The PDK used here is ASAP7 with modified .lib files: the timing, capacitance and power values were changed, while the .lef, .gds and wire RC files are unchanged. All results below are for the modified .lib, and differ from what the original PDK gives.

### config.mk
export PLATFORM = asap7
export DESIGN_NAME = cc_frame_joiner_flat
export DESIGN_NICKNAME = d
export VERILOG_FILES = /design/src/rtl/cc_frame_joiner_pkg.sv /design/src/rtl/cc_frame_joiner_if.sv /design/src/rtl/cc_frame_joiner_row_merge.sv /design/src/rtl/cc_frame_joiner.sv /design/src/flat_wrapper.sv
export SDC_FILE = /design/constraint.sdc
export NUM_CORES = 1
export LEC_CHECK = 0
export BUFFER_PORTS_ARGS = -buffer_cell BUFx2_ASAP7_75t_R
export CORE_UTILIZATION = 49
export CORNER = TC
export CTS_BUF_LIST = BUFx8_ASAP7_75t_R
export DETAILED_ROUTE_END_ITERATION = 10
export GPL_TIMING_DRIVEN = 0
export PLACE_DENSITY = 0.8
export SYNTH_ARGS = -nofsm -noshare
export SYNTH_HDL_FRONTEND = slang
export SYNTH_SLANG_ARGS = --single-unit
export TC_NLDM_LIB_FILES = /design/modified/asap7sc7p5t_AO_RVT_TT_nldm_211120.lib /design/modified/asap7sc7p5t_INVBUF_RVT_TT_nldm_220122.lib /design/modified/asap7sc7p5t_OA_RVT_TT_nldm_211120.lib /design/modified/asap7sc7p5t_SIMPLE_RVT_TT_nldm_211120.lib /design/modified/asap7sc7p5t_SEQ_RVT_TT_nldm_220123.lib
### constraint.sdc
# times in ps, capacitances in fF
create_clock -name CC_FRAME_JOINER_CLOCK_50 -period 310 [get_ports CC_FRAME_JOINER_CLOCK_50]
set_clock_uncertainty 15 [all_clocks]
set_input_delay 15.5 -clock CC_FRAME_JOINER_CLOCK_50 [delete_from_list [all_inputs] [get_ports CC_FRAME_JOINER_CLOCK_50]]
set_output_delay 15.5 -clock CC_FRAME_JOINER_CLOCK_50 [all_outputs]
set_load 2 [all_outputs]
### src/rtl/cc_frame_joiner_pkg.sv
// cc_frame_joiner_pkg
//   Shared types and constants for the car/environment frame joiner.
//   state_t  : RUN/CRASH game state, also exported on the debug state port.
//   MODE_*   : merge mode encoding on mode_in.
//   CNT_MAX  : saturation value of the collision counter.
package cc_frame_joiner_pkg;

  typedef enum logic {
    RUN   = 1'b0,
    CRASH = 1'b1
  } state_t;

  localparam logic MODE_XOR = 1'b0;
  localparam logic MODE_OR  = 1'b1;

  localparam logic [7:0] CNT_MAX = 8'd255;

endpackage

### src/rtl/cc_frame_joiner_if.sv
// cc_frame_joiner_if
//   Bundles the frame input, the registered frame output and the game-control
//   signals of cc_frame_joiner.
//   master : the producer/consumer/controller side (testbench or game logic).
//   slave  : the joiner itself.
//   Signals: env_frame_in, car_bus_in, car_row_in, mode_in, valid_in, ready_out,
//            frame_out, valid_out, ready_in, crash_out, crash_clear_in,
//            crash_count_out, state (debug view of the RUN/CRASH FSM).
interface cc_frame_joiner_if
  import cc_frame_joiner_pkg::*;
#(
  parameter int COLS  = 8,
  parameter int ROWS  = 8,
  parameter int ROW_W = (ROWS > 1) ? $clog2(ROWS) : 1
);

  logic [ROWS*COLS-1:0] env_frame_in;
  logic [COLS-1:0]      car_bus_in;
  logic [ROW_W-1:0]     car_row_in;
  logic                 mode_in;
  logic                 valid_in;
  logic                 ready_out;
  logic [ROWS*COLS-1:0] frame_out;
  logic                 valid_out;
  logic                 ready_in;
  logic                 crash_out;
  logic                 crash_clear_in;
  logic [7:0]           crash_count_out;
  state_t               state;

  modport master (
    output env_frame_in, car_bus_in, car_row_in, mode_in, valid_in,
    output ready_in, crash_clear_in,
    input  ready_out, frame_out, valid_out, crash_out, crash_count_out, state
  );

  modport slave (
    input  env_frame_in, car_bus_in, car_row_in, mode_in, valid_in,
    input  ready_in, crash_clear_in,
    output ready_out, frame_out, valid_out, crash_out, crash_count_out, state
  );

endinterface

### src/rtl/cc_frame_joiner_row_merge.sv
// cc_frame_joiner_row_merge
//   Combinational merge of the car sprite into one environment row.
//   env_row    : environment row bits
//   car_row    : car sprite bits
//   sel        : this row is the car's target row
//   show       : car is visible (low during a hidden blink phase)
//   mode       : MODE_XOR / MODE_OR
//   merged_row : row to register into the output frame
//   hit        : car overlaps environment on this row (independent of show)
module cc_frame_joiner_row_merge
  import cc_frame_joiner_pkg::*;
#(
  parameter int COLS = 8
) (
  input  logic [COLS-1:0] env_row,
  input  logic [COLS-1:0] car_row,
  input  logic            sel,
  input  logic            show,
  input  logic            mode,
  output logic [COLS-1:0] merged_row,
  output logic            hit
);

  always_comb begin
    merged_row = env_row;
    if (sel && show) begin
      merged_row = (mode == MODE_OR) ? (env_row | car_row) : (env_row ^ car_row);
    end
  end

  // A hidden car still collides: blinking is purely cosmetic.
  assign hit = sel && (|(env_row & car_row));

endmodule

### src/rtl/cc_frame_joiner.sv
// cc_frame_joiner
//   Merges a car sprite row into a ROWSxCOLS environment frame, registers the
//   result behind a one-deep valid/ready output stage, counts collisions and
//   runs the RUN/CRASH game FSM.
//   Ports:
//     CC_FRAME_JOINER_CLOCK_50    : clock, rising edge
//     CC_FRAME_JOINER_RESET_InLow : synchronous active-low reset
//     bus (cc_frame_joiner_if.slave) : frame in/out handshake, crash control,
//                                      collision counter, debug state
//   Configuration macro: CC_FRAME_JOINER_BLINK_EN
//     defined   : in CRASH the car alternates shown/hidden every BLINK_FRAMES
//                 accepted frames, starting shown on CRASH entry.
//     undefined : car always shown, no blink logic built.
module cc_frame_joiner
  import cc_frame_joiner_pkg::*;
#(
  parameter int COLS         = 8,
  parameter int ROWS         = 8,
  parameter int BLINK_FRAMES = 4
) (
  input logic               CC_FRAME_JOINER_CLOCK_50,
  input logic               CC_FRAME_JOINER_RESET_InLow,
  cc_frame_joiner_if.slave  bus
);

  localparam int ROW_W = (ROWS > 1) ? $clog2(ROWS) : 1;

  logic                 clk;
  logic                 rst_n;
  logic                 accept;
  logic                 accept_hit;
  logic                 show_car;
  logic [ROWS-1:0]      hits;
  logic [ROWS*COLS-1:0] merged;
  logic [ROWS*COLS-1:0] frame_q;
  logic                 valid_q;
  logic [7:0]           count_q;
  state_t               state;
  state_t               state_next;

  assign clk   = CC_FRAME_JOINER_CLOCK_50;
  assign rst_n = CC_FRAME_JOINER_RESET_InLow;

  // Handshake: a transfer happens on a clock edge where valid and ready are
  // both high. The output stage is one deep, so the joiner is ready whenever
  // the stage is empty or is being drained in the same cycle.
  assign bus.ready_out = !valid_q || bus.ready_in;
  assign accept        = bus.valid_in && bus.ready_out;
  assign accept_hit    = accept && (|hits);

  // Rows are matched by equality only, so an out-of-range car_row_in selects
  // no row: the frame passes through and no hit is possible.
  for (genvar r = 0; r < ROWS; r++) begin : g_row
    cc_frame_joiner_row_merge #(.COLS(COLS)) u_merge (
      .env_row    (bus.env_frame_in[r*COLS +: COLS]),
      .car_row    (bus.car_bus_in),
      .sel        (bus.car_row_in == ROW_W'(r)),
      .show       (show_car),
      .mode       (bus.mode_in),
      .merged_row (merged[r*COLS +: COLS]),
      .hit        (hits[r])
    );
  end

  always_ff @(posedge clk) begin
    if (!rst_n) begin
      frame_q <= '0;
      valid_q <= 1'b0;
    end else if (accept) begin
      frame_q <= merged;
      valid_q <= 1'b1;
    end else if (bus.ready_in) begin
      valid_q <= 1'b0;
    end
  end

  always_ff @(posedge clk) begin
    if (!rst_n) begin
      count_q <= '0;
    end else if (accept_hit && (count_q != CNT_MAX)) begin
      count_q <= count_q + 8'd1;
    end
  end

  always_ff @(posedge clk) begin
    if (!rst_n) begin
      state <= RUN;
    end else begin
      state <= state_next;
    end
  end

  // A hit accepted in the same cycle as a clear keeps the game in CRASH.
  always_comb begin
    state_next = state;
    case (state)
      RUN:     if (accept_hit) state_next = CRASH;
      CRASH:   if (!accept_hit && bus.crash_clear_in) state_next = RUN;
      default: state_next = RUN;
    endcase
  end

`ifdef CC_FRAME_JOINER_BLINK_EN
  localparam int BLINK_W = (BLINK_FRAMES > 1) ? $clog2(BLINK_FRAMES) : 1;

  logic [BLINK_W-1:0] blink_cnt;
  logic               blink_hide;

  // Counts accepted frames while in CRASH; the frame that causes the entry is
  // itself merged under RUN rules and does not count.
  always_ff @(posedge clk) begin
    if (!rst_n) begin
      blink_cnt  <= '0;
      blink_hide <= 1'b0;
    end else if ((state == RUN) && (state_next == CRASH)) begin
      blink_cnt  <= '0;
      blink_hide <= 1'b0;
    end else if ((state == CRASH) && accept) begin
      if (blink_cnt == BLINK_W'(BLINK_FRAMES - 1)) begin
        blink_cnt  <= '0;
        blink_hide <= !blink_hide;
      end else begin
        blink_cnt <= blink_cnt + 1'b1;
      end
    end
  end

  assign show_car = !((state == CRASH) && blink_hide);
`else
  // BLINK_FRAMES only matters when blinking is built in.
  logic unused_blink_frames;
  assign unused_blink_frames = ^BLINK_FRAMES;
  assign show_car = 1'b1;
`endif

  assign bus.frame_out       = frame_q;
  assign bus.valid_out       = valid_q;
  assign bus.crash_count_out = count_q;
  // State and frame register update on the same edge, so CRASH shows up
  // together with the colliding frame.
  assign bus.crash_out       = (state == CRASH);
  assign bus.state           = state;

endmodule

### src/flat_wrapper.sv
// flat-port wrapper written by rule: the top's interface ports become plain ports
module cc_frame_joiner_flat import cc_frame_joiner_pkg::*;
#(
  parameter int COLS         = 8,
  parameter int ROWS         = 8,
  parameter int BLINK_FRAMES = 4
)
  (CC_FRAME_JOINER_CLOCK_50, CC_FRAME_JOINER_RESET_InLow, bus_env_frame_in, bus_car_bus_in, bus_car_row_in, bus_mode_in, bus_valid_in, bus_ready_in, bus_crash_clear_in, bus_ready_out, bus_frame_out, bus_valid_out, bus_crash_out, bus_crash_count_out, bus_state);
  cc_frame_joiner_if #(.COLS(COLS), .ROWS(ROWS)) bus_i ();
  input logic CC_FRAME_JOINER_CLOCK_50;
  input logic CC_FRAME_JOINER_RESET_InLow;
  input wire logic [$bits(bus_i.env_frame_in)-1:0] bus_env_frame_in;
  input wire logic [$bits(bus_i.car_bus_in)-1:0] bus_car_bus_in;
  input wire logic [$bits(bus_i.car_row_in)-1:0] bus_car_row_in;
  input wire logic [$bits(bus_i.mode_in)-1:0] bus_mode_in;
  input wire logic [$bits(bus_i.valid_in)-1:0] bus_valid_in;
  input wire logic [$bits(bus_i.ready_in)-1:0] bus_ready_in;
  input wire logic [$bits(bus_i.crash_clear_in)-1:0] bus_crash_clear_in;
  output wire logic [$bits(bus_i.ready_out)-1:0] bus_ready_out;
  output wire logic [$bits(bus_i.frame_out)-1:0] bus_frame_out;
  output wire logic [$bits(bus_i.valid_out)-1:0] bus_valid_out;
  output wire logic [$bits(bus_i.crash_out)-1:0] bus_crash_out;
  output wire logic [$bits(bus_i.crash_count_out)-1:0] bus_crash_count_out;
  output wire logic [$bits(bus_i.state)-1:0] bus_state;
  assign bus_i.env_frame_in = bus_env_frame_in;
  assign bus_i.car_bus_in = bus_car_bus_in;
  assign bus_i.car_row_in = bus_car_row_in;
  assign bus_i.mode_in = bus_mode_in;
  assign bus_i.valid_in = bus_valid_in;
  assign bus_i.ready_in = bus_ready_in;
  assign bus_i.crash_clear_in = bus_crash_clear_in;
  assign bus_ready_out = bus_i.ready_out;
  assign bus_frame_out = bus_i.frame_out;
  assign bus_valid_out = bus_i.valid_out;
  assign bus_crash_out = bus_i.crash_out;
  assign bus_crash_count_out = bus_i.crash_count_out;
  assign bus_state = bus_i.state;
  cc_frame_joiner #(.COLS(COLS), .ROWS(ROWS), .BLINK_FRAMES(BLINK_FRAMES)) u_core (.CC_FRAME_JOINER_CLOCK_50(CC_FRAME_JOINER_CLOCK_50), .CC_FRAME_JOINER_RESET_InLow(CC_FRAME_JOINER_RESET_InLow), .bus(bus_i));
endmodule
### asap7_excerpts/config.mk
# From asap7/config.mk (excerpt)
# The design's config.mk overrides what is set with ?=.
export DONT_USE_CELLS          = *x1p*_ASAP7* *xp*_ASAP7*
export DONT_USE_CELLS          += SDF* ICG*
export PLACE_DENSITY ?= 0.60
export MIN_ROUTING_LAYER       ?= M2
export MIN_CLK_ROUTING_LAYER   ?= M4
export MAX_ROUTING_LAYER       ?= M7
### asap7_excerpts/tech.lef
# From asap7/lef/asap7_tech_1x_201209.lef (excerpt)
LAYER M2
  TYPE ROUTING ;
  DIRECTION HORIZONTAL ;
  WIDTH 0.018 ;
  PITCH 0.045 0.036 ;
END M2
LAYER M3
  TYPE ROUTING ;
  DIRECTION VERTICAL ;
  PITCH 0.036 ;
  WIDTH 0.018 ;
END M3
LAYER M4
  TYPE ROUTING ;
  DIRECTION HORIZONTAL ;
  PITCH 0.048 ;
  WIDTH 0.024 ;
END M4
LAYER M5
  TYPE ROUTING ;
  DIRECTION VERTICAL ;
  PITCH 0.048 ;
  WIDTH 0.024 ;
END M5
LAYER M6
  TYPE ROUTING ;
  DIRECTION HORIZONTAL ;
  PITCH 0.064 ;
  WIDTH 0.032 ;
END M6
LAYER M7
  TYPE ROUTING ;
  DIRECTION VERTICAL ;
  PITCH 0.064 ;
  WIDTH 0.032 ;
  TYPE ROUTING ;
  DIRECTION VERTICAL ;
END M7
# From asap7/lef/asap7sc7p5t_28_R_1x_220121a.lef (excerpt)
SITE asap7sc7p5t
  CLASS CORE ;
  SIZE 0.054 BY 0.270 ;
END asap7sc7p5t
### asap7_excerpts/setRC.tcl
# From asap7/setRC.tcl (excerpt)
# Resistance in kohm and capacitance in fF, per um of wire. Final timing uses extracted values instead.
set_layer_rc -layer M2 -resistance 4.62311E-02 -capacitance 1.84542E-01
set_layer_rc -layer M3 -resistance 3.63251E-02 -capacitance 1.53955E-01
set_layer_rc -layer M4 -resistance 2.03083E-02 -capacitance 1.89434E-01
set_layer_rc -layer M5 -resistance 1.93005E-02 -capacitance 1.71593E-01
set_layer_rc -layer M6 -resistance 1.18619E-02 -capacitance 1.76146E-01
set_layer_rc -layer M7 -resistance 1.25311E-02 -capacitance 1.47030E-01
set_wire_rc -signal -resistance 3.23151E-02 -capacitance 1.73323E-01
set_wire_rc -clock -resistance 5.13971E-02 -capacitance 1.44549E-01
### asap7_excerpts/modified/cells.lib
/* modified .lib: these are not the original PDK's values */
/* An excerpt, not the whole library; the values are the modified ones that the flow read. Cells:
   for some kinds of gate, the type with the most instances after synthesis of run 1. Some cells of
   the worst setup path after layout of run 1 are included. Some of that path's arcs have their
   delay table, with only the index points near the path's slews and loads. Where several tables fit
   an arc's edges, the slowest sets its delay; tables that set no delay on this path are left out.
   The other tables are samples, cut to their first index points. Units and nominal conditions, the
   same in each file, are given once. Other cells, attributes and tables are omitted. */
/* /design/modified/asap7sc7p5t_AO_RVT_TT_nldm_211120.lib (modified) */
library (asap7sc7p5t_AO_RVT_TT_nldm_211120) {
  delay_model : table_lookup;
  capacitive_load_unit (1,ff);
  leakage_power_unit : "1pW";
  time_unit : "1ps";
  voltage_unit : "1V";
  nom_voltage : 0.7;
  lu_table_template (delay_template_7x7_x1) {
    variable_1 : input_net_transition;
    variable_2 : total_output_net_capacitance;
  }
  power_lut_template (power_template_7x7_x1) {
    variable_1 : input_transition_time;
    variable_2 : total_output_net_capacitance;
  }
  cell (AO21x1_ASAP7_75t_R) {
    area : 0.08748;
    leakage_power () {
      value : 158.946;
    }
    pin (Y) {
      direction : output;
      function : "(A1 * A2) + (B)";
      timing () {
        related_pin : "B";
        timing_sense : positive_unate;
        timing_type : combinational;
        when : "(!A1 * A2)";
        cell_rise (delay_template_7x7_x1) {
          index_1 ("20, 40, 80, 160");
          index_2 ("0.72, 1.44, 2.88");
          values ( \
            "12.7533, 14.8923, 18.9386", \
            "15.6144, 17.7874, 21.8773", \
            "19.4998, 21.7269, 25.7901", \
            "24.5323, 26.8979, 31.0334" \
          );
        }
      }
      internal_power () {
        related_pin : "B";
        when : "(!A1 * !A2)";
        rise_power (power_template_7x7_x1) {
          index_1 ("5, 10, 20");
          index_2 ("0.72, 1.44, 2.88");
          values ( \
            "0.160704, 0.16715, 0.172428", \
            "0.15409, 0.160172, 0.165643", \
            "0.147609, 0.152735, 0.159639" \
          );
        }
      }
    }
    pin (A1) {
      direction : input;
      capacitance : 0.722832;
      rise_capacitance : 0.722832;
      fall_capacitance : 0.711723;
    }
    pin (A2) {
      direction : input;
      capacitance : 0.741026;
      rise_capacitance : 0.741026;
      fall_capacitance : 0.740493;
    }
    pin (B) {
      direction : input;
      capacitance : 0.741958;
      rise_capacitance : 0.733863;
      fall_capacitance : 0.741958;
    }
  }
}
/* /design/modified/asap7sc7p5t_INVBUF_RVT_TT_nldm_220122.lib (modified) */
library (asap7sc7p5t_INVBUF_RVT_TT_nldm_211120) {
  lu_table_template (delay_template_7x7_x1) {
    variable_1 : input_net_transition;
    variable_2 : total_output_net_capacitance;
  }
  cell (BUFx2_ASAP7_75t_R) {
    area : 0.0729;
    leakage_power () {
      value : 148.704;
    }
    pin (Y) {
      direction : output;
      function : "A";
    }
    pin (A) {
      direction : input;
      capacitance : 0.721277;
      rise_capacitance : 0.721277;
      fall_capacitance : 0.72121;
    }
  }
  cell (BUFx3_ASAP7_75t_R) {
    area : 0.08748;
    pin (Y) {
      direction : output;
      function : "A";
      timing () {
        related_pin : "A";
        timing_sense : positive_unate;
        timing_type : combinational;
        cell_rise (delay_template_7x7_x1) {
          index_1 ("20, 40, 80");
          index_2 ("11.52, 23.04");
          values ( \
            "42.0611, 60.6552", \
            "48.6759, 67.2502", \
            "57.4299, 76.0388" \
          );
        }
      }
    }
    pin (A) {
      direction : input;
      capacitance : 0.849947;
      rise_capacitance : 0.849947;
      fall_capacitance : 0.849914;
    }
  }
  cell (INVx1_ASAP7_75t_R) {
    area : 0.04374;
    leakage_power () {
      value : 50.6472;
    }
    pin (Y) {
      direction : output;
      function : "!A";
    }
    pin (A) {
      direction : input;
      capacitance : 0.762511;
      rise_capacitance : 0.762511;
      fall_capacitance : 0.762166;
    }
  }
  cell (INVx2_ASAP7_75t_R) {
    area : 0.05832;
    pin (Y) {
      direction : output;
      function : "!A";
      timing () {
        related_pin : "A";
        timing_sense : negative_unate;
        timing_type : combinational;
        cell_fall (delay_template_7x7_x1) {
          index_1 ("10, 20, 40");
          index_2 ("2.88, 5.76");
          values ( \
            "12.1024, 17.8463", \
            "15.9622, 22.2712", \
            "21.2479, 29.8047" \
          );
        }
      }
    }
    pin (A) {
      direction : input;
      capacitance : 1.46716;
      rise_capacitance : 1.46716;
      fall_capacitance : 1.46568;
    }
  }
}
/* /design/modified/asap7sc7p5t_OA_RVT_TT_nldm_211120.lib (modified) */
library (asap7sc7p5t_OA_RVT_TT_nldm_211120) {
  lu_table_template (delay_template_7x7_x1) {
    variable_1 : input_net_transition;
    variable_2 : total_output_net_capacitance;
  }
  power_lut_template (power_template_7x7_x1) {
    variable_1 : input_transition_time;
    variable_2 : total_output_net_capacitance;
  }
  cell (OA211x2_ASAP7_75t_R) {
    area : 0.11664;
    leakage_power () {
      value : 229.747;
    }
    pin (Y) {
      direction : output;
      function : "(A1 * B * C) + (A2 * B * C)";
      timing () {
        related_pin : "B";
        timing_sense : positive_unate;
        timing_type : combinational;
        when : "(A1 * !A2 * C)";
        cell_rise (delay_template_7x7_x1) {
          index_1 ("5, 10, 20");
          index_2 ("1.44, 2.88");
          values ( \
            "28.4947, 32.8898", \
            "29.8492, 34.2397", \
            "32.3845, 36.7729" \
          );
        }
      }
      internal_power () {
        related_pin : "C";
        when : "(!A1 * A2 * B)";
        rise_power (power_template_7x7_x1) {
          index_1 ("5, 10, 20");
          index_2 ("1.44, 2.88");
          values ( \
            "0.29922, 0.309048", \
            "0.296086, 0.306136", \
            "0.293854, 0.303133" \
          );
        }
      }
    }
    pin (A1) {
      direction : input;
      capacitance : 0.502735;
      rise_capacitance : 0.497617;
      fall_capacitance : 0.502735;
    }
    pin (A2) {
      direction : input;
      capacitance : 0.532415;
      rise_capacitance : 0.532151;
      fall_capacitance : 0.532415;
    }
    pin (B) {
      direction : input;
      capacitance : 0.405626;
      rise_capacitance : 0.405626;
      fall_capacitance : 0.399175;
    }
    pin (C) {
      direction : input;
      capacitance : 0.416588;
      rise_capacitance : 0.416588;
      fall_capacitance : 0.407732;
    }
  }
}
/* /design/modified/asap7sc7p5t_SIMPLE_RVT_TT_nldm_211120.lib (modified) */
library (asap7sc7p5t_SIMPLE_RVT_TT_nldm_211120) {
  lu_table_template (delay_template_7x7_x1) {
    variable_1 : input_net_transition;
    variable_2 : total_output_net_capacitance;
  }
  cell (AND3x1_ASAP7_75t_R) {
    area : 0.08748;
    leakage_power () {
      value : 91.6916;
    }
    pin (Y) {
      direction : output;
      function : "(A * B * C)";
      timing () {
        related_pin : "A";
        timing_sense : positive_unate;
        timing_type : combinational;
        cell_rise (delay_template_7x7_x1) {
          index_1 ("5, 10, 20");
          index_2 ("0.72, 1.44, 2.88");
          values ( \
            "23.8745, 27.9973, 35.0481", \
            "25.2869, 29.4613, 36.4311", \
            "28.411, 32.4653, 39.5038" \
          );
        }
      }
    }
    pin (A) {
      direction : input;
      capacitance : 0.62514;
      rise_capacitance : 0.624448;
      fall_capacitance : 0.62514;
    }
    pin (B) {
      direction : input;
      capacitance : 0.586196;
      rise_capacitance : 0.586196;
      fall_capacitance : 0.573567;
    }
    pin (C) {
      direction : input;
      capacitance : 0.585427;
      rise_capacitance : 0.585427;
      fall_capacitance : 0.571634;
    }
  }
  cell (NAND2x1_ASAP7_75t_R) {
    area : 0.08748;
    leakage_power () {
      value : 85.7614;
    }
    pin (Y) {
      direction : output;
      function : "(!A) + (!B)";
      timing () {
        related_pin : "B";
        timing_sense : negative_unate;
        timing_type : combinational;
        cell_rise (delay_template_7x7_x1) {
          index_1 ("20, 40");
          index_2 ("2.88, 5.76, 11.52");
          values ( \
            "25.1432, 37.9069, 63.3663", \
            "33.1737, 46.416, 71.708" \
          );
        }
      }
    }
    pin (A) {
      direction : input;
      capacitance : 1.11891;
      rise_capacitance : 1.11891;
      fall_capacitance : 1.07799;
    }
    pin (B) {
      direction : input;
      capacitance : 1.11907;
      rise_capacitance : 1.11739;
      fall_capacitance : 1.11907;
    }
  }
  cell (NOR2x1_ASAP7_75t_R) {
    area : 0.08748;
    leakage_power () {
      value : 130.48;
    }
    pin (Y) {
      direction : output;
      function : "(!A * !B)";
      timing () {
        related_pin : "A";
        timing_sense : negative_unate;
        timing_type : combinational;
        cell_rise (delay_template_7x7_x1) {
          index_1 ("20, 40");
          index_2 ("0.72, 1.44, 2.88, 5.76");
          values ( \
            "14.2857, 17.6984, 23.7564, 35.7093", \
            "17.7383, 21.8491, 28.992, 41.4509" \
          );
        }
      }
    }
    pin (A) {
      direction : input;
      capacitance : 1.12152;
      rise_capacitance : 1.07939;
      fall_capacitance : 1.12152;
    }
    pin (B) {
      direction : input;
      capacitance : 1.13924;
      rise_capacitance : 1.13924;
      fall_capacitance : 1.13648;
    }
  }
  cell (OR4x1_ASAP7_75t_R) {
    area : 0.10206;
    leakage_power () {
      value : 118.14;
    }
    pin (Y) {
      direction : output;
      function : "(A) + (B) + (C) + (D)";
      timing () {
        related_pin : "A";
        timing_sense : positive_unate;
        timing_type : combinational;
        cell_rise (delay_template_7x7_x1) {
          index_1 ("5, 10");
          index_2 ("0.72, 1.44");
          values ( \
            "11.2021, 13.7466", \
            "12.6089, 15.1414" \
          );
        }
      }
    }
    pin (A) {
      direction : input;
      capacitance : 0.554443;
      rise_capacitance : 0.554443;
      fall_capacitance : 0.551023;
    }
    pin (B) {
      direction : input;
      capacitance : 0.513225;
      rise_capacitance : 0.503199;
      fall_capacitance : 0.513225;
    }
    pin (C) {
      direction : input;
      capacitance : 0.509433;
      rise_capacitance : 0.499437;
      fall_capacitance : 0.509433;
    }
    pin (D) {
      direction : input;
      capacitance : 0.527526;
      rise_capacitance : 0.515957;
      fall_capacitance : 0.527526;
    }
  }
}
/* /design/modified/asap7sc7p5t_SEQ_RVT_TT_nldm_220123.lib (modified) */
library (asap7sc7p5t_SEQ_RVT_TT_nldm_220123) {
  lu_table_template (delay_template_7x7) {
    variable_1 : input_net_transition;
    variable_2 : total_output_net_capacitance;
  }
  power_lut_template (passive_power_template_7x1) {
    variable_1 : input_transition_time;
  }
  cell (DFFHQNx1_ASAP7_75t_R) {
    area : 0.2916;
    leakage_power () {
      value : 369.877;
    }
    pin (QN) {
      direction : output;
      function : "IQN";
      timing () {
        related_pin : "CLK";
        timing_sense : non_unate;
        timing_type : rising_edge;
        cell_fall (delay_template_7x7) {
          index_1 ("20, 40");
          index_2 ("1.44, 2.88");
          values ( \
            "60.6469, 69.7102", \
            "66.7831, 75.8445" \
          );
        }
      }
    }
    pin (CLK) {
      direction : input;
      capacitance : 0.607662;
      rise_capacitance : 0.607318;
      fall_capacitance : 0.607662;
      internal_power () {
        when : "(!D * !QN)";
        fall_power (passive_power_template_7x1) {
          index_1 ("5, 10, 20");
          values ( \
            "0.952569, 0.946872, 0.93708" \
          );
        }
      }
    }
    pin (D) {
      direction : input;
      capacitance : 0.715292;
      rise_capacitance : 0.715292;
      fall_capacitance : 0.711304;
    }
    ff (IQN,IQNN) {
      clocked_on : "CLK";
      next_state : "!D";
    }
  }
}
# results with the modified .lib
Word level (Yosys, flattened, before mapping)
Index checks and enable logic that the tools add are counted.
- word-level logic and storage cells: 85
- output and inout bits: 76
- flip-flop bits (word level): 74
- muxes and demuxes: 21
- $add $sub $neg: 1
- eq/ne operators: 8
- bitwise gates (word level): 25
- reductions and logical operators: 26
- operator list (kind ; count):
    $mux W8 ; 16
    $reduce_or A8 Y1 ; 9
    $and A8 B8 Y8 ; 8
    $or A8 B8 Y8 ; 8
    $xor A8 B8 Y8 ; 8
    $eq A3 B3 Y1 const B ; 4
    $logic_and A1 B1 Y1 ; 12
    $add A8 B1 Y8 const B ; 1
    $ne A8 B8 Y1 const B ; 1
    $eq A3 B2 Y1 const B ; 2
    $mux W1 ; 4
    $eq A3 B1 Y1 const B ; 1
    $logic_not A3 Y1 ; 1
    $logic_not A1 Y1 ; 2
    $pmux W1 S2 ; 1
    $reduce_bool A2 Y1 ; 1
    $logic_or A1 B1 Y1 ; 1
    $not A1 Y1 ; 1

Depth between registers and ports, before layout
Gate-level depths: netlist of run 1.
- word-level depth: 9
- gate-level depth with buffers: 9

Hierarchy
Synthesis of run 1 repeated with hierarchy kept, for this count alone.
- cells, all modules: 625
- area, all modules: 73.644 um^2
- modules (own cells, without submodules) (module ; area an instance (um^2) ; instances ; cells an instance):
    cc_frame_joiner ; 45.183 ; 1 ; 353
    cc_frame_joiner_row_merge ; 3.558 ; 8 ; 34

Worst setup path after synthesis of run 1
Ideal clock, no wire load.
- path kind: reg2reg
- from: reg u_core.valid_q, in the netlist u_core.bus.valid_out
- to: reg u_core.count_q[7], in the netlist u_core.bus.crash_count_out[7]
- slack: 2.3 ps
- arrival time: 270.8 ps
- cell stages (with the launch flop): 7
- path buffers: 1
- data required time: 273.1 ps
- setup time: 21.9 ps
- cells stage by stage: DFFHQNx1 NOR2x1 INVx2 AND2x2 BUFx2 AND5x1 OA21x2
- cells in the longest elaborated chain, start to end: 5
- RTL lines (what ; line ; RTL):
    from (decl) ; cc_frame_joiner.sv:36 ; logic valid_q;
    from (signal assigned) ; cc_frame_joiner.sv:68 ; valid_q <= 1'b0;
    from (signal assigned) ; cc_frame_joiner.sv:71 ; valid_q <= 1'b1;
    from (signal assigned) ; cc_frame_joiner.sv:73 ; valid_q <= 1'b0;
    $logic_not A1 Y1 ; cc_frame_joiner.sv:47 ; assign bus.ready_out = !valid_q || bus.ready_in;
    $logic_or A1 B1 Y1 ; cc_frame_joiner.sv:47 ;
    via bus_ready_out ; flat_wrapper.sv:19 ; output wire logic [$bits(bus_i.ready_out)-1:0] bus_ready_out;
    $logic_and A1 B1 Y1 ; cc_frame_joiner.sv:48 ; assign accept = bus.valid_in && bus.ready_out;
    $logic_and A1 B1 Y1 ; cc_frame_joiner.sv:49 ; assign accept_hit = accept && (|hits);
    $logic_and A1 B1 Y1 ; cc_frame_joiner.sv:80 ; end else if (accept_hit && (count_q != CNT_MAX)) begin
    to (signal assigned) ; cc_frame_joiner.sv:81 ; count_q <= count_q + 8'd1;
    to (decl) ; cc_frame_joiner.sv:37 ; logic [7:0] count_q;
The timed path passes the listed nets, and every way through them passes these cells.
A chain may end at the register's enable or synchronous reset.

Worst setup path in the final report of run 1
- from: reg u_core.valid_q, in the netlist u_core.bus.valid_out
- to: reg u_core.frame_q[54], in the netlist u_core.bus.frame_out[54]
- cells in the longest elaborated chain, start to end: 3
- RTL lines (what ; line ; RTL):
    $logic_not A1 Y1 ; cc_frame_joiner.sv:47 ;
    $logic_or A1 B1 Y1 ; cc_frame_joiner.sv:47 ;
    $logic_and A1 B1 Y1 ; cc_frame_joiner.sv:48 ;
    to (signal assigned) ; cc_frame_joiner.sv:70 ; frame_q <= merged;
    to (decl) ; cc_frame_joiner.sv:35 ; logic [ROWS*COLS-1:0] frame_q;
Every way passes these cells.

The excerpt's cells in the synthesized netlist of run 1
- cells by type (cell type ; count ; area of all instances (um^2)):
    INVx1 ; 130 ; 5.686
    AO21x1 ; 104 ; 9.098
    DFFHQNx1 ; 74 ; 21.578
    AND3x1 ; 68 ; 5.949
    OA211x2 ; 65 ; 7.582
    BUFx2 ; 33 ; 2.406
    OR4x1 ; 10 ; 1.021
    NAND2x1 ; 7 ; 0.612
    NOR2x1 ; 2 ; 0.175
    INVx2 ; 1 ; 0.058
    other types (14) ; 110 ; 13.137
    all cells ; 604 ; 67.301

Slew, load and delay along the final worst setup path of run 1
Loads are pin plus wire capacitance. Wire resistance can move a delay away from a plain table lookup.
- path kind: reg2reg
- clock arrival at the launching flip-flop: 71.5 ps
- arc by arc (cell type ; timing arc ; transitions ; input wire delay (ps) ; input transition (ps) ; fanout ; output load (fF) ; cell delay (ps)):
    DFFHQNx1 ; CLK -> QN ; rise -> fall ; 0.0 ; 20.5 ; 2 ; 2.34 ; 66.4
    NOR2x1 ; A -> Y ; fall -> rise ; 0.2 ; 34.7 ; 2 ; 2.26 ; 24.6
    INVx2 ; A -> Y ; rise -> fall ; 0.2 ; 28.9 ; 4 ; 4.01 ; 21.0
    NAND2x1 ; B -> Y ; fall -> rise ; 0.3 ; 25.3 ; 5 ; 6.22 ; 41.2
    BUFx3 ; A -> Y ; rise -> rise ; 1.9 ; 71.4 ; 19 ; 17.77 ; 64.2
    AO21x1 ; B -> Y ; rise -> rise ; 4.4 ; 73.8 ; 1 ; 0.74 ; 18.9
    OA211x2 ; B -> Y ; rise -> rise ; 0.1 ; 8.0 ; 1 ; 0.82 ; 27.4
- arrival time: 342.4 ps
- data required time: 353.3 ps
- slack: 10.9 ps

# results with the modified .lib
==> metrics.txt, run 1 <==
# port buffers=155; Post-Syn Area=67.30 sq um; P per Cell Area=12330 mW/mm^2; Syn Inst Count=604; DRC=0; DR WL/cell=2.267 um; HP Class=in -> reg; yosys warns=1; count leader, synth=INVx1; filler-free cell count of the finished design=933; Vias per Instance=7.431; Slew Viols, Final=0; Max Cap Viol=0; synth top area cells=DFFHQNx1 (32%), AO21x1 (14%), OA211x2 (11%); Worst Hold End=u_core.bus.frame_out[56]$_SDFFE_PN0P_; Startpoint Class=register; DP Cell Count=845; row count=43; critical path class=reg -> reg; syn_area_per_cell=0.1114 sq um; worst setup margin=10.94 ps; worst-path cell chain=NOR2x1 -> INVx2 -> NAND2x1 -> BUFx3 -> AO21x1 -> OA211x2; FF-to-FF End=u_core.bus.frame_out[54]$_SDFFE_PN0P_; FF+latch count, synth=74; hpwl dp=1.519 mm; largest area contributor in the netlist=DFFHQNx1; CP delay by family, top=buffers and inverters; DRT Pass-1 Iters=4; 1st-iter DRT viols=163; Slowest cell on crit path=DFFHQNx1; Arr. time, crit path=342 ps; Area Overhead vs Synth=31.87%; Die W=13.72 um; TritonCTS buffer count=9; crit share post-route=96.47%; Vias=6933; worst slack at placement=-28.47 ps; Worst R2R Path Depth=6; latest clock arrival within the worst-skew pair=72 ps; Async SR Flop Fraction=0%; Synth Flop Type=DFFHQNx1; Congestion Overflow GR=0; Leak=95.10 nW; CTS tree=done; worst vdd ir=0.005924 V; CP Data Required Time=353 ps; H-tree levels=3; Ant. Diodes=0; CTS sink cnt=74; Routed WL=2.115 mm; Setup TNS Final=0 ps; Synth top area share=32.06%; delay of the slowest cell on the worst path=66 ps; Worst Hold Path Cells=3; multi-input logic area=36.06 sq um; register area=21.58 sq um; Worst Path Buf+Inv=2; post-synthesis cell type count=24; ANT nets after route=0; min-delay src=CC_FRAME_JOINER_RESET_InLow; Worst slew margin=76.94%; die area=188.2 sq um; final-report setup violation count=0; Final min period=299.1 ps; clock slew at reported path FFs=21 ps; share of cells above drive strength 1=43.33%; vias in the first global route=6271; Setup crit end kind=register; Starting Density=49.70%; largest net degree at the start of global routing=20; buffers from clock root to sink, at most=2; Ports=157; Root Driver=BUFx8; Final GP Congestion=0.6277; Final #Nets=923; Post CTS Setup Buffer Count=0; CORE AREA=135.4 sq um; status=finished clean; crit-path max FO=19; Filler cells=727; Die H=13.72 um; syn nets=685; Tot GR Track Use=13.34%; first-pass GRT wire length=3.185 mm; RSZ-0062 raised after global routing=no; sequential area share after synthesis=32.06%; Max Clk Rate=3.344 GHz; Hold Vio Cnt, Final=0; reg2reg setup slack=11 ps; Slew @ Worst Pin=73.81 ps; leading cell types by count after synthesis=INVx1 (130), AO21x1 (104), DFFHQNx1 (74); reg-to-reg critical path startpoint=u_core.bus.valid_out$_SDFFE_PN0P_
-- logic make-up (layout without fill, tap and decap cells) --
group / Yosys count / after routing / synth area share [%]
AO/OA/AOI/OAI: 238 / 238 / 37.48
flip-flops: 74 / 74 / 32.06
AND/OR/NAND/NOR: 118 / 118 / 16.01
buffers and inverters: 174 / 417 / 14.45
-- worst min-delay path, delay by kind of cell --
family | cells | cell delay, ps
buf+inv | 2 | 51
compound gates | 1 | 40
-- sequential cells by signal, summed over array words and instances, names as in the netlist --
name                        cells
u_core.bus.valid_out            1
u_core.bus.crash_count_out      8
u_core.bus.crash_out            1
u_core.bus.frame_out           64
-- worst max path at each step --
stage                                                  from                                    endpoint  slack, ps  cells past startpoint
after floorplan           u_core.bus.valid_out$_SDFFE_PN0P_  u_core.bus.crash_count_out[7]$_SDFFE_PN0P_          2                      6
after global placement                    bus_car_bus_in[1]  u_core.bus.crash_count_out[2]$_SDFFE_PN0P_        -26                     10
after detailed placement                  bus_car_bus_in[2]  u_core.bus.crash_count_out[3]$_SDFFE_PN0P_        -28                     10
after CTS                 u_core.bus.valid_out$_SDFFE_PN0P_  u_core.bus.crash_count_out[5]$_SDFFE_PN0P_          4                      7
after global routing      u_core.bus.valid_out$_SDFFE_PN0P_  u_core.bus.crash_count_out[5]$_SDFFE_PN0P_          7                      7
final                     u_core.bus.valid_out$_SDFFE_PN0P_       u_core.bus.frame_out[54]$_SDFFE_PN0P_         11                      6
-- per-stage QoR --
stage	hold slack [ps]	utilization (%)	total power, mW	instance area (sq um)
after detailed placement	40.19	59.89	0.7928	81.11
after floorplan	12.28	-	0.7086	67.30
after global routing	4.640	65.54	1.113	88.75
after CTS	5.413	65.45	1.091	88.63
after global placement	39.82	59.89	0.7905	81.11
final	4.912	65.54	1.094	88.75
-- layout by cell type (no fill, tap or decap) --
cell / instances
NAND2x1: 7
AND3x1: 68
INVx2: 1
AO21x1: 104
AND5x1: 2
BUFx12f: 1
DFFHQNx1: 74
BUFx4f: 1
AND4x1: 11
AND3x2: 4
INVx1: 133
OR2x2: 1
NOR2x1: 2
OR5x1: 1
OA211x2: 65
AND2x2: 10
AND2x4: 1
BUFx2: 257
BUFx8: 11
INVx3: 2
AO22x1: 36
BUFx3: 1
OR4x1: 10
OA21x2: 2
OR3x1: 1
BUFx6f: 10
OAI21x1: 15
AO32x1: 1
AOI21x1: 15
-- power breakdown --
group	internal, mW	switching [mW]
clock network	0.169	0.124
registers	0.507	0.00748
logic	0.161	0.125
total	0.838	0.256
-- repair_timing --
item / CTS / global route
endpoints found under the setup margin: 63 / 63
hold buffers: 73 / 0
hold endpoints to repair: 74 / 0
resized for setup: 4 / 3
-- cell type report --
type | instances | area share [%]
buffer | 42 | 4.551
clock inverter | 5 | 0.3121
tap | 86 | 2.826
clock buffer | 11 | 2.169
timing repair buffer | 228 | 18.73
sequential | 74 | 24.31
multi-input combinational | 356 | 40.63
inverter | 131 | 6.473
-- layer usage --
metal	global-route usage [%]	vias up	wire, um
M5	5.453	4	120
M4	4.162	129	276
M7	0	-	0
M2	29.60	3545	723
M6	0	0	4
M3	25.97	673	989
M1	-	2582	-
No activity file was read; power rests on OpenSTA's default activity.
==> run 2: changes to the inputs <==
CORE_UTILIZATION = 59   (was 49)
PLACE_DENSITY = 0.9   (was 0.8)
clock period = 380 ps   (was 310 ps; I/O delays follow)
# results with the modified .lib
==> run 2 against run 1 <==
  * First-iteration DRC count up 9.2%
  * Total power fell by 19%
  * Via count increased by 0.97%
  * Final cell count shrank 0.75%
  * Worst setup slack gained 27 ps
  * Register-to-register slack better by 27 ps
  * Wire length decreased by 2.3%
  * Critical endpoint unchanged
  * Global-route usage increased by 2.0 points
==> metrics.txt, run 2 (same netlist as run 1, synthesis figures left out) <==
# port buffers=155 (unchanged); Sw Share=24.25% (+0.83 points); buffers from clock root to sink, at most=2 (unchanged); Vias per Instance=7.559 (+1.7%); Final min period=342.3 ps (+43.20 ps); worst-path cell chain=NOR2x1 -> INVx2 -> NAND2x1 -> BUFx2 -> BUFx2 -> AO21x1 -> OA211x2; clock slew at reported path FFs=24 ps (+4 ps); DR WL/cell=2.231 um (-1.6%); Worst slew margin=70.81% (-6.1 points); first-pass GRT wire length=3.171 mm (-0.44%); Tot GR Track Use=15.31% (+2.0 points); Cell Int Power=0.6734 mW (-20%); Ports=157 (unchanged); CP Data Required Time=424 ps (+71 ps); Arr. time, crit path=387 ps (+44 ps); TritonCTS buffer count=9 (unchanged); Final #Nets=924 (+0.11%); final-report setup violation count=0 (unchanged); worst setup margin=37.74 ps (+26.80 ps); Post CTS Setup Buffer Count=0 (unchanged); DP Cell Count=837 (-0.95%); Startpoint Class=register; Leak=94.77 nW (-0.34%); Setup crit end kind=register; 1st-iter DRT viols=178 (+9.2%); row count=39 (-9.3%); latest clock arrival within the worst-skew pair=73 ps (about the same); vias in the first global route=6493 (+3.5%); worst slack at placement=41.03 ps (+69.50 ps); Psw=0.2156 mW (-16%); filler-free cell count of the finished design=926 (-0.75%); P per Cell Area=10060 mW/mm^2 (-18%); DRC=0 (unchanged); share of cells above drive strength 1=43.63% (+0.30 points); Ant. Diodes=0 (unchanged); Die H=12.68 um (-7.6%); most used cell along the critical path=BUFx2; Setup TNS Final=0 ps (unchanged); Die W=12.68 um (-7.6%); Max Cap Viol=0 (unchanged); worst vdd ir=0.005911 V (-0.22%); crit share post-route=90.07% (-6.4 points); Area Overhead vs Synth=31.30%; sequential share of power=47.2% (+0.2 points); delay of the slowest cell on the worst path=68 ps (about the same); Vias=7000 (+0.97%); combinational share of power=26.1% (about the same); hpwl dp=1.476 mm (-2.8%); crit-path max FO=10 (-9); Slew Viols, Final=0 (unchanged); critical path class=reg -> reg; clock share of power=26.7% (about the same); CTS sink cnt=74 (unchanged); Filler cells=494 (-32%); HP Class=in -> reg; Starting Density=60.08% (+10 points); Hold Vio Cnt, Final=0 (unchanged); largest net degree at the start of global routing=13 (-35%); number of flip-flops under the largest register name=64 (unchanged); CTS tree=done; die area=160.8 sq um (-15%); CORE AREA=112.0 sq um (-17%); Final GP Congestion=0.5828 (-7.2%); Slew @ Worst Pin=93.40 ps (+19.59 ps); H-tree levels=3 (unchanged); hold slack=11.58 ps (+6.669 ps); most common cell after layout, fill and taps aside=BUFx2; Slowest cell on crit path=DFFHQNx1; Congestion Overflow GR=0 (unchanged); status=finished clean; RSZ-0062 raised after global routing=no; most frequent cells in the layout=BUFx2 (261), INVx1 (131), AO21x1 (104), DFFHQNx1 (74), AND3x1 (68); DRT Pass-1 Iters=4 (unchanged); Root Driver=BUFx8; Max Clk Rate=2.922 GHz (-13%); Routed WL=2.066 mm (-2.3%); ANT nets after route=0 (unchanged)
[run 2: changes by cell type in the layout (fill, tap and decap cells not counted)]
| cell | change |
|---|---|
| BUFx2 | +4 |
| INVx1 | -2 |
| INVx3 | +2 |
| AND2x2 | +1 |
| AND2x4 | -1 |
| BUFx3 | -1 |
| BUFx4f | -1 |
| BUFx6f | -1 |
| BUFx8 | -1 |
| INVx4 | +1 |
[run 2: power by group through the flow]
| stage | Clock, mW | Combinational [mW] | Sequential, mW |
|---|---|---|---|
| 2_1_floorplan | 0 | 0.144 | 0.434 |
| 3_3_place_gp | 0 | 0.209 | 0.434 |
| 3_5_place_dp | 0 | 0.212 | 0.435 |
| 4_1_cts | 0.236 | 0.229 | 0.420 |
| 5_1_grt | 0.244 | 0.238 | 0.420 |
| 6_report | 0.237 | 0.232 | 0.420 |
[run 2: layer usage]
metal / up-vias / global-route usage, % / wire (um)
M1: 2584 / - / -
M2: 3490 / 31.98 / 624
M3: 784 / 31.66 / 1004
M4: 140 / 5.055 / 320
M5: 2 / 5.982 / 117
M6: 0 / 0 / 0
M7: - / 0 / 0
[run 2: path summary, 6_finish.rpt]
path / startpoint / end / slack (ps) / depth (start not counted)
min: bus_crash_clear_in / u_core.bus.crash_out$_SDFF_PN0_ / 12 / 6
max: u_core.bus.valid_out$_SDFFE_PN0P_ / u_core.bus.frame_out[54]$_SDFFE_PN0P_ / 38 / 7
min reg2reg: u_core.bus.crash_count_out[5]$_SDFFE_PN0P_ / u_core.bus.crash_count_out[5]$_SDFFE_PN0P_ / 65 / 2
max reg2reg: u_core.bus.valid_out$_SDFFE_PN0P_ / u_core.bus.frame_out[54]$_SDFFE_PN0P_ / 38 / 7
[run 2: timing repair]
item                                   4_1_cts  5_1_grt
endpoints found under the hold margin       72        2
hold buffers                                71        2
resized for setup                            0        0
[run 2: critical path: cells and delay by family, from the launching register on]
family / cells / cell delay, ps
buffers and inverters: 3 / 132
AOI/OAI and AO/OA: 2 / 46
DFF: 1 / 68
and+or+nand+nor: 2 / 65
[run 2: stage by stage]
step	power (mW)	area (sq um)	utilization [%]
global route	0.9028	88.37	78.89
global placement	0.6437	80.88	72.20
detailed placement	0.6463	80.88	72.20
finish	0.8890	88.37	78.89
floorplan	0.5781	67.30	-
CTS	0.8852	88.22	78.76
[run 2: layout make-up]
class	instances	area, sq um	share of cell area (%)
multi-input combinational	356	36.00	40.74
sequential	74	21.58	24.42
timing repair buffer	228	16.62	18.81
inverter	131	5.745	6.501
buffer	43	3.980	4.504
tap	78	2.274	2.574
clock buffer	10	1.750	1.980
clock inverter	6	0.4228	0.4785
==> run 3: changes to the inputs <==
GPL_TIMING_DRIVEN = unset   (was 0)
# results with the modified .lib
==> run 3 against run 2 <==
  * Worst setup slack gained 2.8 ps
  * Global-route usage decreased by 1.5 points
  * Total power is 0.58% higher
  * Clock power grew 8.9%
  * Sequential share of layout area rose by 0.83 points
  * Critical path type unchanged
  * First-iteration DRC count is 9.6% lower
  * Hold slack got worse by 10 ps
  * Fmax rose by 0.83%
==> metrics.txt, run 3 (same netlist as run 1, synthesis figures left out) <==
status=finished clean; Leak=91.55 nW (-3.4%); worst slack at placement=36.91 ps (-4.123 ps); most common cell after layout, fill and taps aside=BUFx2; DRC=0 (unchanged); worst setup margin=40.56 ps (+2.820 ps); Vias=6559 (-6.3%); latest clock arrival within the worst-skew pair=70 ps (-2 ps); Max Clk Rate=2.946 GHz (+0.83%); hpwl dp=1.299 mm (-12%); Congestion Overflow GR=0 (unchanged); CORE AREA=112.0 sq um (unchanged); Post CTS Setup Buffer Count=0 (unchanged); Area Overhead vs Synth=26.97%; ANT nets after route=0 (unchanged); crit share post-route=89.33% (-0.74 points); Vias per Instance=7.361 (-2.6%); final-report setup violation count=0 (unchanged); Max Cap Viol=0 (unchanged); die area=160.8 sq um (unchanged); Ant. Diodes=0 (unchanged); Arr. time, crit path=388 ps (about the same); P per Cell Area=10460 mW/mm^2 (+4.0%); Setup TNS Final=0 ps (unchanged); buffers from clock root to sink, at most=2 (unchanged); Worst slew margin=14.81% (-56 points); Final #Nets=889 (-3.8%); DR WL/cell=2.075 um (-7.0%); fin util=76.29% (-2.6 points); HP Class=in -> reg; RSZ-0062 raised after global routing=no; Setup crit end kind=register; 1st-iter DRT viols=161 (-9.6%); Filler cells=507 (+2.6%); Routed WL=1.849 mm (-11%); CP Data Required Time=428 ps (+4 ps); Root Driver=BUFx8; Die H=12.68 um (unchanged); Die W=12.68 um (unchanged); first-pass GRT wire length=2.930 mm (-7.6%); Starting Density=60.08% (unchanged); Total Power=0.8942 mW (+0.58%); Startpoint Class=register; share of cells above drive strength 1=41.33% (-2.3 points); clock slew at reported path FFs=22 ps (-2 ps); Tot GR Track Use=13.85% (-1.5 points); row count=39 (unchanged); CTS sink cnt=74 (unchanged); critical path class=reg -> reg; DRT Pass-1 Iters=4 (unchanged); CTS tree=done; Ports=157 (unchanged); largest net degree at the start of global routing=76 (+63); vias in the first global route=6105 (-6.0%); most frequent cells in the layout=BUFx2 (224), INVx1 (130), AO21x1 (104), DFFHQNx1 (74), AND3x1 (68); Final min period=339.4 ps (-2.820 ps); crit-path max FO=38 (+28); # port buffers=156 (+0.65%); Hold Vio Cnt, Final=0 (unchanged); Final GP Congestion=0.5824 (about the same); Slew @ Worst Pin=272.6 ps (+179.2 ps); Slew Viols, Final=0 (unchanged); TritonCTS buffer count=9 (unchanged); H-tree levels=3 (unchanged); number of flip-flops under the largest register name=64 (unchanged); worst vdd ir=0.005546 V (-6.2%)
==> run 3: changes by cell type in the layout (fill, tap and decap cells not counted), sizes merged <==
cell | previous run | this run
BUF | 281 | 248
INV | 137 | 135
==> run 3: layout make-up <==
class / instances / area [sq um] / share of cell area (%)
multi-input cells: 356 / 36.00 / 42.13
inverters: 131 / 5.745 / 6.722
flip-flops and latches: 74 / 21.58 / 25.25
repair buffers: 236 / 17.44 / 20.41
clock buffers: 12 / 2.100 / 2.457
clock inverters: 4 / 0.3208 / 0.3754
well taps: 78 / 2.274 / 2.662
==> run 3: power by group <==
group | switching [mW] | leakage, nW | internal, mW
Clock | 0.106 | 3.48 | 0.152
Sequential | 0.00631 | 27.0 | 0.413
Combinational | 0.0960 | 61.1 | 0.121
Total | 0.209 | 91.5 | 0.686
==> run 3: metrics by stage <==
| stage | hold slack, ps | area [sq um] | instances |
|---|---|---|---|
| floorplan | 15.78 | 67.30 | 604 |
| global placement | 43.57 | 78.08 | 807 |
| detailed placement | 44.38 | 78.08 | 807 |
| CTS | 0.01079 | 85.38 | 890 |
| global route | 0.02539 | 85.45 | 891 |
| finish | 1.534 | 85.45 | 891 |
==> run 3: timing repair <==
item / 4_1_cts / 5_1_grt
hold buffers: 67 / 1
hold endpoints to repair: 62 / 1
gates resized for setup: 0 / 0
==> run 3: routing by layer <==
metal  wire [um]  GRT usage [%]  part of all wire (%)
M7             0              0                     0
M6             0              0                     0
M5            84          4.309                   4.5
M4           267          5.374                    14
M3           916          28.64                    50
M2           580          29.22                    31
==> run 3: path summary, 6_finish.rpt <==
path	cells after the start	endpoint	startpoint	slack [ps]
worst min register to register	2	u_core.bus.crash_count_out[5]$_SDFFE_PN0P_	u_core.bus.crash_count_out[5]$_SDFFE_PN0P_	66
worst min-delay path	4	u_core.bus.frame_out[62]$_SDFFE_PN0P_	bus_env_frame_in[62]	2
worst max-delay path	6	u_core.bus.frame_out[6]$_SDFFE_PN0P_	u_core.bus.valid_out$_SDFFE_PN0P_	41
worst max register to register	6	u_core.bus.frame_out[6]$_SDFFE_PN0P_	u_core.bus.valid_out$_SDFFE_PN0P_	41
==> run 3: critical path: stages, from the launching register on <==
cell	delay (ps)
DFFHQNx1	66
NOR2x1	26
INVx2	22
AND2x2	45
BUFx3	66
OAI21x1	29
OA211x2	46
